--- src/rtl/mem_bus_arbiter.sv ---
// Two-master round-robin arbiter in front of the single BRAM/GPIO access port.
// One transaction at a time: IDLE -> ACCESS -> WAIT (RD_LATENCY cycles) -> RESP.
module mem_bus_arbiter #(
    parameter int ADDR_W     = 32,
    parameter int DATA_W     = 32,
    parameter int RD_LATENCY = 1
) (
    input  logic              clk,
    input  logic              rst,

    input  logic              m0_req,
    input  logic              m0_we,
    input  logic [1:0]        m0_size,
    input  logic              m0_unsigned,
    input  logic [ADDR_W-1:0] m0_addr,
    input  logic [DATA_W-1:0] m0_wdata,
    output logic [DATA_W-1:0] m0_rdata,
    output logic              m0_ack,

    input  logic              m1_req,
    input  logic              m1_we,
    input  logic [1:0]        m1_size,
    input  logic              m1_unsigned,
    input  logic [ADDR_W-1:0] m1_addr,
    input  logic [DATA_W-1:0] m1_wdata,
    output logic [DATA_W-1:0] m1_rdata,
    output logic              m1_ack,

    output logic [ADDR_W-1:0] s_address,
    output logic [DATA_W-1:0] s_data_in,
    output logic              s_load_enable,
    output logic              s_store_enable,
    output logic              s_is_lb,
    output logic              s_is_lbu,
    output logic              s_is_lh,
    output logic              s_is_lhu,
    output logic              s_is_lw,
    output logic              s_is_sb,
    output logic              s_is_sh,
    output logic              s_is_sw,
    input  logic [DATA_W-1:0] s_data_out,

    output logic              busy,
    output logic              grant
);

    typedef enum logic [1:0] {
        IDLE     = 2'd0,
        ACCESS   = 2'd1,
        WAIT_LAT = 2'd2,
        RESP     = 2'd3
    } state_t;

    localparam logic [3:0] CNT_INIT = 4'(RD_LATENCY - 1);

    state_t            state_reg, state_next;
    logic              gnt_reg;
    logic              last_grant_reg;
    logic              we_reg;
    logic [1:0]        size_reg;
    logic              uns_reg;
    logic [ADDR_W-1:0] addr_reg;
    logic [DATA_W-1:0] wdata_reg;
    logic [3:0]        cnt_reg;

    logic              take_grant;
    logic              grant_sel;
    logic [1:0]        req_vec;
    logic [1:0]        ack_vec;
    logic [DATA_W-1:0] rdata_bus [2];
    logic [7:0]        flags;

    assign req_vec = {m1_req, m0_req};

    always_ff @(posedge clk or posedge rst) begin
        if (rst) begin
            state_reg <= IDLE;
        end else begin
            state_reg <= state_next;
        end
    end

    // On a tie the master that did not win last time is chosen.
    always_comb begin
        state_next = state_reg;
        take_grant = 1'b0;
        grant_sel  = 1'b0;
        case (state_reg)
            IDLE: begin
                if (req_vec != 2'b00) begin
                    take_grant = 1'b1;
                    grant_sel  = (&req_vec) ? ~last_grant_reg : req_vec[1];
                    state_next = ACCESS;
                end
            end
            ACCESS:   state_next = WAIT_LAT;
            WAIT_LAT: if (cnt_reg == 4'd0) state_next = RESP;
            RESP:     state_next = IDLE;
            default:  state_next = IDLE;
        endcase
    end

    always_ff @(posedge clk or posedge rst) begin
        if (rst) begin
            gnt_reg        <= 1'b0;
            last_grant_reg <= 1'b1;
            we_reg         <= 1'b0;
            size_reg       <= 2'b00;
            uns_reg        <= 1'b0;
            addr_reg       <= '0;
            wdata_reg      <= '0;
            cnt_reg        <= 4'd0;
        end else begin
            if (take_grant) begin
                gnt_reg   <= grant_sel;
                we_reg    <= grant_sel ? m1_we       : m0_we;
                size_reg  <= grant_sel ? m1_size     : m0_size;
                uns_reg   <= grant_sel ? m1_unsigned : m0_unsigned;
                addr_reg  <= grant_sel ? m1_addr     : m0_addr;
                wdata_reg <= grant_sel ? m1_wdata    : m0_wdata;
            end
            if (state_reg == ACCESS) begin
                cnt_reg <= CNT_INIT;
            end else if (state_reg == WAIT_LAT && cnt_reg != 4'd0) begin
                cnt_reg <= cnt_reg - 4'd1;
            end
            if (state_reg == RESP) begin
                last_grant_reg <= gnt_reg;
            end
        end
    end

    // Access-type decode; only meaningful during the single ACCESS cycle.
    always_comb begin
        flags = 8'h00;
        if (state_reg == ACCESS) begin
            if (we_reg) begin
                case (size_reg)
                    2'b00:   flags[2] = 1'b1;
                    2'b01:   flags[1] = 1'b1;
                    default: flags[0] = 1'b1;
                endcase
            end else begin
                case (size_reg)
                    2'b00:   flags[uns_reg ? 6 : 7] = 1'b1;
                    2'b01:   flags[uns_reg ? 4 : 5] = 1'b1;
                    default: flags[3] = 1'b1;
                endcase
            end
        end
    end

    assign {s_is_lb, s_is_lbu, s_is_lh, s_is_lhu, s_is_lw, s_is_sb, s_is_sh, s_is_sw} = flags;

    assign s_load_enable  = (state_reg == ACCESS) && !we_reg;
    assign s_store_enable = (state_reg == ACCESS) &&  we_reg;
    assign s_address      = addr_reg;
    assign s_data_in      = wdata_reg;
    assign busy           = (state_reg != IDLE);
    assign grant          = gnt_reg;

    // Per-master response path; rdata persists until that master's next completion.
    genvar gi;
    generate
        for (gi = 0; gi < 2; gi++) begin : g_master
            logic [DATA_W-1:0] rdata_reg;

            always_ff @(posedge clk or posedge rst) begin
                if (rst) begin
                    rdata_reg <= '0;
                end else if (state_reg == WAIT_LAT && cnt_reg == 4'd0 && gnt_reg == 1'(gi)) begin
                    rdata_reg <= we_reg ? '0 : s_data_out;
                end
            end

            assign rdata_bus[gi] = rdata_reg;
            assign ack_vec[gi]   = (state_reg == RESP) && (gnt_reg == 1'(gi));
        end
    endgenerate

    assign m0_rdata = rdata_bus[0];
    assign m1_rdata = rdata_bus[1];
    assign m0_ack   = ack_vec[0];
    assign m1_ack   = ack_vec[1];

endmodule
--- config.mk ---
export PLATFORM = ihp-sg13g2
export DESIGN_NAME = mem_bus_arbiter
export DESIGN_NICKNAME = d
export VERILOG_FILES = /design/src/rtl/mem_bus_arbiter.sv
export SDC_FILE = /design/constraint.sdc
export NUM_CORES = 1
export LEC_CHECK = 0
export ABC_AREA = 1
export BUFFER_PORTS_ARGS = -buffer_cell sg13g2_buf_2
export CAP_MARGIN = 30
export CORE_MARGIN = 17
export CORE_UTILIZATION = 38
export CTS_CLUSTER_DIAMETER = 50
export CTS_CLUSTER_SIZE = 6
export DETAILED_ROUTE_END_ITERATION = 10
export PLACE_DENSITY_LB_ADDON = 0.08
export SLEW_MARGIN = 40
export SYNTH_ARGS = -nofsm -noshare
export SYNTH_HDL_FRONTEND = slang
export SYNTH_SLANG_ARGS = --single-unit
--- constraint.sdc ---
create_clock -name clk -period 4.1 [get_ports clk]
set_clock_uncertainty 0.05 [all_clocks]
set_input_delay 0.615 -clock clk [delete_from_list [all_inputs] [get_ports clk]]
set_output_delay 0.615 -clock clk [all_outputs]
set_load 0.02 [all_outputs]
==> results.json, run 1 <==
{
  "power_density_mw_per_mm2": 369,
  "postCtsSetupRepairBufs": 0,
  "vias_per_cell": 5.22,
  "wl_metal2_um": 17900,
  "tns_ns": 0,
  "die_area_mm2": 0.0496,
  "ant_nets": 0,
  "die_h_um": 223,
  "cp_max_fo": 6,
  "timing.final.ws_setup_ns": 2.08,
  "syn_nets": 1138,
  "grt_pass1_wl_um": 52800,
  "fin_area_mm2": 0.0178,
  "r2r-start": "state_reg[1]$_DFFE_PP0P_",
  "numPortBuffers": 313,
  "p_leak_nw": 1150,
  "ys_seq_area_share_pct": 50.7,
  "cts_buffers": 49,
  "hold_slack_ns": 0.231,
  "insertedDiodeCount": 0,
  "violations": "fanout limit",
  "maxCapViolations": 0,
  "status": "finished with violations",
  "synthDistinctLibCells": 24,
  "muxShareOfSynthArea_pct": 0,
  "n_fill_cell": 2197,
  "yosys-top-cells-count": "nand2_1 (340), nand3_1 (206), inv_1 (145), dfrbpq_1 (140), nor2b_1 (32)",
  "ys_top_cells_by_area": "dfrbpq_1 (51%), nand2_1 (18%), nand3_1 (14%)",
  "crit_path_end_kind": "primary output",
  "yosys.area.top_type": "dfrbpq_1",
  "synth_top_area_share_pct": 50.7,
  "min_period_ns": 2.02,
  "multiInputGateArea_mm2": 0.00494,
  "dp_hpwl_um": 28900,
  "clock_path_buffers": 3,
  "nWellTaps": 0,
  "required_ns": 3.43,
  "synth_seq_cells": 140,
  "synthSimpleGateAreaFrac_pct": 36.0,
  "globalRouteOverflowTotal": 0,
  "cp-startpoint": "state_reg[0]$_DFFE_PP0P_",
  "cts_resized": 0,
  "worstSetupStartpointType": "flop",
  "timing.rr.end": "s_data_in[0]$_DFFE_PP0P_",
  "synthXorXnorAreaFrac_pct": 0.215,
  "wire_per_inst_um": 25.5,
  "synth_area_mm2": 0.0135,
  "grt_pass1_vias": 7781,
  "dr_wl_metal4_um": 761,
  "io_pins": 314,
  "initial_utilization_pct": 38.8,
  "std_cell_rows": 49,
  "synthFlopType": "dfrbpq_1",
  "grt_antenna_before_repair": 0,
  "cts.sinks": 140,
  "grt_use_total_pct": 9.35,
  "final_cell_count_no_fill": 1382,
  "metal3_length_um": 16600,
  "worstHoldStart": "m0_rdata[24]$_DFFE_PP0P_",
  "ctsHtreeMaxLevel": 5,
  "tightest_slew_ns": 0.443,
  "synthCells": 966,
  "finalSetupViolations": 0,
  "yosysMostFrequentCell": "nand2_1",
  "hold_end": "m0_rdata[24]$_DFFE_PP0P_",
  "drv_fanout": 1,
  "placed_cells": 1321,
  "r2r_cells": 10,
  "drt_iter0_drc": 297,
  "dr_total_vias": 7213,
  "ir_drop_mv": 5.92,
  "hold_buffers": 0,
  "root_buffer": "buf_8",
  "placed_cell_area_mm2": 0.0163,
  "hold_viol": 0,
  "tritoncts": "done",
  "grt_max_degree": 17,
  "synth_comb_area_leader": "simple AND/OR/NAND/NOR gates",
  "die_w_um": 223,
  "fin_crit_sh_pct": 49.3,
  "seq_area_mm2": 0.00686,
  "clock_latency_ns": 0.37,
  "drtPass1Iterations": 4,
  "drc": 0,
  "yosysWarnings": 1,
  "arrival_ns": 1.35,
  "pre_cts_slack_ns": 1.90,
  "drive_gt1_share_pct": 26.8,
  "max_freq_mhz": 495,
  "syn2layout_area_growth_pct": 31.7,
  "worst-setup-path-type": "reg2out",
  "coreArea_mm2": 0.0349,
  "regToRegSetupSlack_ns": 2.18,
  "avgSynthCellArea_um2": 14.0,
  "gp_congestion": 0.585,
  "slew_headroom_pct": 82.3,
  "hold_class": "reg2reg",
  "holdPathStages": 2,
  "rsz0062_at_grt": "no",
  "drv_slew": 0,
  "synth_compound_area_share_pct": 0.322,
  "clk_pin_slew_worst_paths_ns": 0.03,
  "wirelength_um": 35300,
  "final_nets": 1544
}
[worst max-delay path by stage]
stage | end | slack (ns)
finish | s_is_sw | 2.08
global route | s_is_sw | 1.93
CTS | s_is_sw | 2.02
detailed placement | s_data_in[0]$_DFFE_PP0P_ | 1.90
global placement | s_data_in[1]$_DFFE_PP0P_ | 1.97
floorplan | cnt_reg[0]$_DFFE_PP0P_ | 0.84
[critical path: stages (launching register included)]
cell and delay, ns:
dfrbpq_1 0.23, inv_1 0.06, nor2_1 0.10, inv_2 0.07, buf_1 0.12, nor3_1 0.23
buf_2 0.17
[report_power, final]
| part | internal, mW | total, mW | switching (mW) |
|---|---|---|---|
| clock network | 1.16 | 1.66 | 0.495 |
| registers | 2.69 | 2.92 | 0.228 |
| logic | 0.721 | 1.99 | 1.27 |
| total | 4.58 | 6.57 | 1.99 |
[cell usage in the layout (no fill, tap or decap), drive strengths merged, types with 3 or more instances in the layout]
cell type,n
nand2,340
inv,162
nor3,9
nand2b,3
nand3,206
nor2b,32
dfrbpq,140
buf,470
nor2,9
[layout make-up]
type	instances	area share, %
clock inverters	12	0.366
clock buffers	49	8.44
multi-input cells	610	27.7
flip-flops and latches	140	38.5
inverters	150	4.65
repair buffers	421	20.3
[cell families after synthesis]
family,after synthesis
simple gates,604
compound gates,4
flops,140
xor+xnor,2
buf+inv,216
[through the flow]
step	utilization, %	power [mW]
global placement	46.6	4.95
global route	51.1	6.95
detailed placement	46.6	4.96
finish	51.1	6.57
floorplan	-	4.24
CTS	51.1	6.64
[layer usage]
| layer | global-route usage (%) | share of wire [%] |
|---|---|---|
| Metal2 | 22.1 | 51 |
| Metal3 | 15.7 | 47 |
| Metal4 | 0.239 | 2.2 |
| Metal5 | 0 | 0 |
Power figures use the tool's default switching activity.
==> run 2: changes to the inputs <==
--- a/config.mk
+++ b/config.mk
@@ -5,7 +5,7 @@
 export SDC_FILE = /design/constraint.sdc
 export NUM_CORES = 1
 export LEC_CHECK = 0
-export ABC_AREA = 1
+export ABC_AREA = 0
 export BUFFER_PORTS_ARGS = -buffer_cell sg13g2_buf_2
 export CAP_MARGIN = 30
 export CORE_MARGIN = 17
==> constraint.sdc (replaced) <==
create_clock -name clk -period 1.7 [get_ports clk]
set_clock_uncertainty 0.05 [all_clocks]
set_input_delay 0.255 -clock clk [delete_from_list [all_inputs] [get_ports clk]]
set_output_delay 0.255 -clock clk [all_outputs]
set_load 0.02 [all_outputs]
==> results.json, run 2 <==
{
  "slew_headroom_pct": 84.8,
  "globalRouteOverflowTotal": 0,
  "synthCells": 680,
  "grt_pass1_vias": 6544,
  "slowest_delay_ns": 0.22,
  "crit_top_cell": "nand2_1",
  "crit_chain": "nor2b_2 -> nand2_1 -> inv_1 -> nand2_1 -> nor3_1 -> buf_2",
  "hold_class": "in2reg",
  "tightest_slew_ns": 0.382,
  "worstSetupStartpointType": "flop",
  "coreArea_mm2": 0.0297,
  "min_period_ns": 1.55,
  "p_total_mw": 15.1,
  "power_density_mw_per_mm2": 908,
  "violations": "fanout limit",
  "synthDistinctLibCells": 27,
  "max_freq_mhz": 645,
  "gp_congestion": 0.621,
  "arrival_ns": 1.25,
  "grt_use_total_pct": 9.14,
  "grt_antenna_before_repair": 0,
  "vias_per_cell": 5.43,
  "placed_cell_area_mm2": 0.0146,
  "syn_nets": 852,
  "clock_path_buffers": 3,
  "mostFrequentLayoutCells": "buf_2 (320), nand2_1 (172), dfrbpq_1 (139), buf_1 (103), inv_1 (84)",
  "initial_utilization_pct": 39.4,
  "cts_buffers": 49,
  "die_w_um": 209,
  "synth_area_mm2": 0.0117,
  "die_h_um": 209,
  "worst-setup-path-type": "reg2out",
  "grt_max_degree": 17,
  "rsz0062_at_grt": "no",
  "nWellTaps": 0,
  "io_pins": 314,
  "clk_pin_slew_worst_paths_ns": 0.03,
  "required_ns": 1.39,
  "syn2layout_area_growth_pct": 42.1,
  "dp_hpwl_um": 25500,
  "drt_iter0_drc": 259,
  "finalSetupViolations": 0,
  "drv_slew": 0,
  "numPortBuffers": 313,
  "fin_crit_sh_pct": 91.2,
  "die_area_mm2": 0.0439,
  "p_leak_nw": 934,
  "fin_util_pct": 56.0,
  "ys_top_cells_by_area": "dfrbpq_1 (59%), nand2_1 (11%), a22oi_1 (6.4%)",
  "insertedDiodeCount": 0,
  "yosysMostFrequentCell": "nand2_1",
  "hold_slack_ns": 0.0179,
  "drv_fanout": 1,
  "synth_seq_cells": 140,
  "yosys-top-cells-count": "nand2_1 (172), dfrbpq_1 (140), inv_1 (73), a22oi_1 (69), o21ai_1 (69)",
  "dr_total_vias": 6198,
  "maxCapViolations": 0,
  "drtPass1Iterations": 4,
  "ant_nets": 0,
  "tritoncts": "done",
  "synthFlopType": "dfrbpq_1",
  "final_common_cell": "buf_2",
  "wire_per_inst_um": 27.2,
  "yosys.area.top_type": "dfrbpq_1",
  "wl_metal2_um": 15600,
  "critPathBufInv": 2,
  "dr_wl_metal4_um": 511,
  "metal3_length_um": 14900,
  "crit_path_end_kind": "primary output",
  "fin_area_mm2": 0.0166,
  "clock_latency_ns": 0.36,
  "drive_gt1_share_pct": 34.1,
  "drc": 0,
  "ctsHtreeMaxLevel": 5,
  "std_cell_rows": 45,
  "tns_ns": 0,
  "final_nets": 1304,
  "status": "finished with violations",
  "crit_family": "simple AND/OR/NAND/NOR gates",
  "cts.sinks": 140,
  "ir_drop_mv": 16.1,
  "cp_max_fo": 8,
  "ys_seq_area_share_pct": 58.6,
  "hold_viol": 0,
  "avgSynthCellArea_um2": 17.2,
  "wirelength_um": 31000,
  "grt_pass1_wl_um": 45600,
  "synth_top_area_share_pct": 58.6,
  "yosysWarnings": 1,
  "root_buffer": "buf_8",
  "slowest_stage": "dfrbpq_2"
}
-- run 2: changes by cell type after synthesis, sizes merged, moves of 2 or more --
cell	before	now
nand3	206	3
nand2	340	172
inv	150	74
a22oi	0	69
a21oi	1	69
o21ai	1	69
nor2b	32	3
buf	66	51
nor3	9	3
and3	0	2
nor2	9	11
xnor2	2	0
-- run 2: kinds of logic (layout without fill, tap and decap cells) --
logic type	after synthesis	count (layout)	share of synthesized area, %
compound gates	209	209	17.7
simple gates	205	205	13.3
flops	140	140	58.6
buf+inv	125	587	10.2
xor+xnor	1	1	0.124
-- run 2: tightest hold or removal path, stage by stage --
cell and delay (ns):
buf_2 0.06, nand2_1 0.03, a22oi_1 0.05
-- run 2: final timing paths --
check / startpoint / endpoint / slack (ns) / cells past startpoint
setup reg to reg: state_reg[1]$_DFFE_PP0P_ / m0_rdata[31]$_DFFE_PP0P_ / 0.33 / 5
min in group asynchronous: rst / m0_rdata[19]$_DFFE_PP0P_ / 0.22 / 3
setup / recovery: state_reg[0]$_DFFE_PP0P_ / s_is_lbu / 0.15 / 6
max in group asynchronous: rst / s_address[27]$_DFFE_PP0P_ / 1.02 / 4
hold reg to reg: m1_rdata[26]$_DFFE_PP0P_ / m1_rdata[26]$_DFFE_PP0P_ / 0.23 / 2
hold / removal: m0_addr[20] / s_address[20]$_DFFE_PP0P_ / 0.02 / 3
-- run 2: final cells by class --
type / instances / area, µm²
Clock buffer: 49 / 1500
Clock inverter: 12 / 65.3
Fill cell: 1701 / 13100
Inverter: 74 / 410
Multi-Input combinational cell: 415 / 3660
Sequential cell: 140 / 6860
Timing Repair Buffer: 452 / 4140
-- run 2: report_power, final --
group | switching [mW] | total, mW | internal, mW
clock | 1.16 | 3.96 | 2.81
sequential | 0.477 | 6.78 | 6.30
combinational | 2.69 | 4.36 | 1.67
-- run 2: per-stage QoR --
stage	cells	worst slack [ns]
after floorplan	680	0.510
after global placement	1054	0.376
after detailed placement	1054	0.311
after CTS	1137	0.00836
after global routing	1142	0.0271
final	1142	0.150
-- run 2: layer usage --
metal | up-vias | share of wire (%) | track usage (%)
Metal3 | 88 | 48 | 15.9
Metal1 | 3297 | - | -
Metal2 | 2809 | 50 | 21.1
Metal5 | - | 0.055 | 0
Metal4 | 4 | 1.6 | 0.0500
-- run 2: repair_timing --
item | 4_1_cts | 5_1_grt
setup buffers | 0 | 1
endpoints found under the hold margin | 22 | 4
gates resized for setup | 0 | 2
endpoints found under the setup margin | 0 | 3
hold buffers | 22 | 4
==> run 3: changes to the inputs <==
--- a/config.mk
+++ b/config.mk
@@ -9,12 +9,12 @@
 export BUFFER_PORTS_ARGS = -buffer_cell sg13g2_buf_2
 export CAP_MARGIN = 30
 export CORE_MARGIN = 17
-export CORE_UTILIZATION = 38
+export CORE_UTILIZATION = 44
 export CTS_CLUSTER_DIAMETER = 50
 export CTS_CLUSTER_SIZE = 6
 export DETAILED_ROUTE_END_ITERATION = 10
 export PLACE_DENSITY_LB_ADDON = 0.08
-export SLEW_MARGIN = 40
+export SLEW_MARGIN = 20
 export SYNTH_ARGS = -nofsm -noshare
 export SYNTH_HDL_FRONTEND = slang
 export SYNTH_SLANG_ARGS = --single-unit
==> results.json, run 3 (synthesis gave the netlist of run 2 again) <==
{
  "status": "finished with violations",
  "violations": "fanout limit",
  "coreArea_mm2": 0.0258,
  "mostFrequentLayoutCells": "buf_2 (320), nand2_1 (171), dfrbpq_1 (139), buf_1 (100), inv_1 (84)",
  "finalSetupViolations": 0,
  "drtPass1Iterations": 4,
  "drc": 0,
  "wire_per_inst_um": 27.8,
  "die_w_um": 197,
  "cts_buffers": 49,
  "grt_use_total_pct": 10.7,
  "dr_total_vias": 6396,
  "crit_family": "simple AND/OR/NAND/NOR gates",
  "std_cell_rows": 42,
  "crit_chain": "buf_4 -> nor2b_2 -> nand2_2 -> inv_1 -> nand2_1 -> nor3_1 -> buf_2",
  "root_buffer": "buf_8",
  "fin_crit_sh_pct": 90.3,
  "power_density_mw_per_mm2": 908,
  "gp_congestion": 0.617,
  "required_ns": 1.39,
  "die_h_um": 197,
  "ctsHtreeMaxLevel": 5,
  "crit_path_end_kind": "primary output",
  "max_freq_mhz": 651,
  "clock_latency_ns": 0.37,
  "drv_slew": 0,
  "grt_max_degree": 17,
  "cts.sinks": 140,
  "clock_path_buffers": 3,
  "p_total_mw": 15.2,
  "clk_pin_slew_worst_paths_ns": 0.03,
  "grt_pass1_wl_um": 47400,
  "final_common_cell": "buf_2",
  "initial_utilization_pct": 45.3,
  "slowest_delay_ns": 0.19,
  "worst-setup-path-type": "reg2out",
  "cp_max_fo": 7,
  "rsz0062_at_grt": "no",
  "die_area_mm2": 0.0388,
  "drv_fanout": 1,
  "final_nets": 1311,
  "critPathBufInv": 3,
  "tns_ns": 0,
  "tritoncts": "done",
  "arrival_ns": 1.23,
  "ant_nets": 0,
  "placed_cell_area_mm2": 0.0146,
  "slew_headroom_pct": 88.0,
  "grt_antenna_before_repair": 0,
  "insertedDiodeCount": 0,
  "vias_per_cell": 5.57,
  "grt_pass1_vias": 6709,
  "numPortBuffers": 313,
  "p_leak_nw": 706,
  "nWellTaps": 0,
  "io_pins": 314,
  "worstSetupStartpointType": "flop",
  "min_period_ns": 1.54,
  "wirelength_um": 31900,
  "hold_viol": 0,
  "hold_class": "in2reg",
  "ir_drop_mv": 8.97,
  "drive_gt1_share_pct": 34.0,
  "fin_area_mm2": 0.0168,
  "dp_hpwl_um": 25500,
  "drt_iter0_drc": 345,
  "slowest_stage": "dfrbpq_2",
  "syn2layout_area_growth_pct": 43.3,
  "maxCapViolations": 0,
  "tightest_slew_ns": 0.300,
  "globalRouteOverflowTotal": 0
}
[run 3: changes by cell type in the layout (fill, tap and decap cells not counted)]
cell           change
dlygate4sd3_1      +9
buf_1              -3
buf_4              +2
buf_8              -1
nand2_1            -1
nand2_2            +1
[run 3: tightest hold or removal path, cell delays in order]
cell and delay, ns:
buf_2 0.06, nand2_1 0.03, a22oi_1 0.04
[run 3: timing repair]
action,in CTS,in global routing
hold buffers,30,5
hold endpoints to repair,30,5
endpoints found under the setup margin,3,4
setup buffers,0,2
resized for setup,3,2
pin swaps,0,1
gates cloned,0,0
[run 3: through the flow]
stage / setup WS, ns / hold slack (ns) / instances / util, %
2_1_floorplan: 0.510 / 0.240 / 680 / -
3_3_place_gp: 0.327 / 0.221 / 1051 / 56.5
3_5_place_dp: 0.298 / 0.225 / 1051 / 56.5
4_1_cts: 0.0211 / 0.0000355 / 1142 / 64.5
5_1_grt: 0.0613 / 0.000349 / 1149 / 64.9
6_report: 0.165 / 0.0157 / 1149 / 64.9
[run 3: power by group]
part           switching (mW)  internal [mW]
clock network            1.19           2.81
logic                    2.73           1.68
registers               0.515           6.30
[run 3: final cells by class]
| cell class | count | area [µm²] |
|---|---|---|
| inverter | 74 | 410 |
| multi-input combinational | 415 | 3660 |
| clock buffer | 49 | 1500 |
| fill | 1292 | 9070 |
| timing repair buffer | 459 | 4270 |
| clock inverter | 12 | 65.3 |
| sequential | 140 | 6860 |
[run 3: final timing paths]
kind	endpoint	slack, ns	from	depth (start not counted)
max	s_is_lbu	0.16	state_reg[0]$_DFFE_PP0P_	7
min	s_data_in[27]$_DFFE_PP0P_	0.02	m0_wdata[27]	3
max reg2reg	m0_rdata[11]$_DFFE_PP0P_	0.29	state_reg[0]$_DFFE_PP0P_	6
min reg2reg	m0_rdata[16]$_DFFE_PP0P_	0.23	m0_rdata[16]$_DFFE_PP0P_	2
max in group asynchronous	m1_rdata[11]$_DFFE_PP0P_	0.97	rst	4
min in group asynchronous	s_data_in[9]$_DFFE_PP0P_	0.17	rst	3
[run 3: metal layers]
metal	vias up	routed length [µm]	GRT usage, %
Metal5	-	0	0
Metal4	0	966	0.273
Metal3	142	14400	16.9
Metal2	2946	16500	26.5
Metal1	3308	-	-
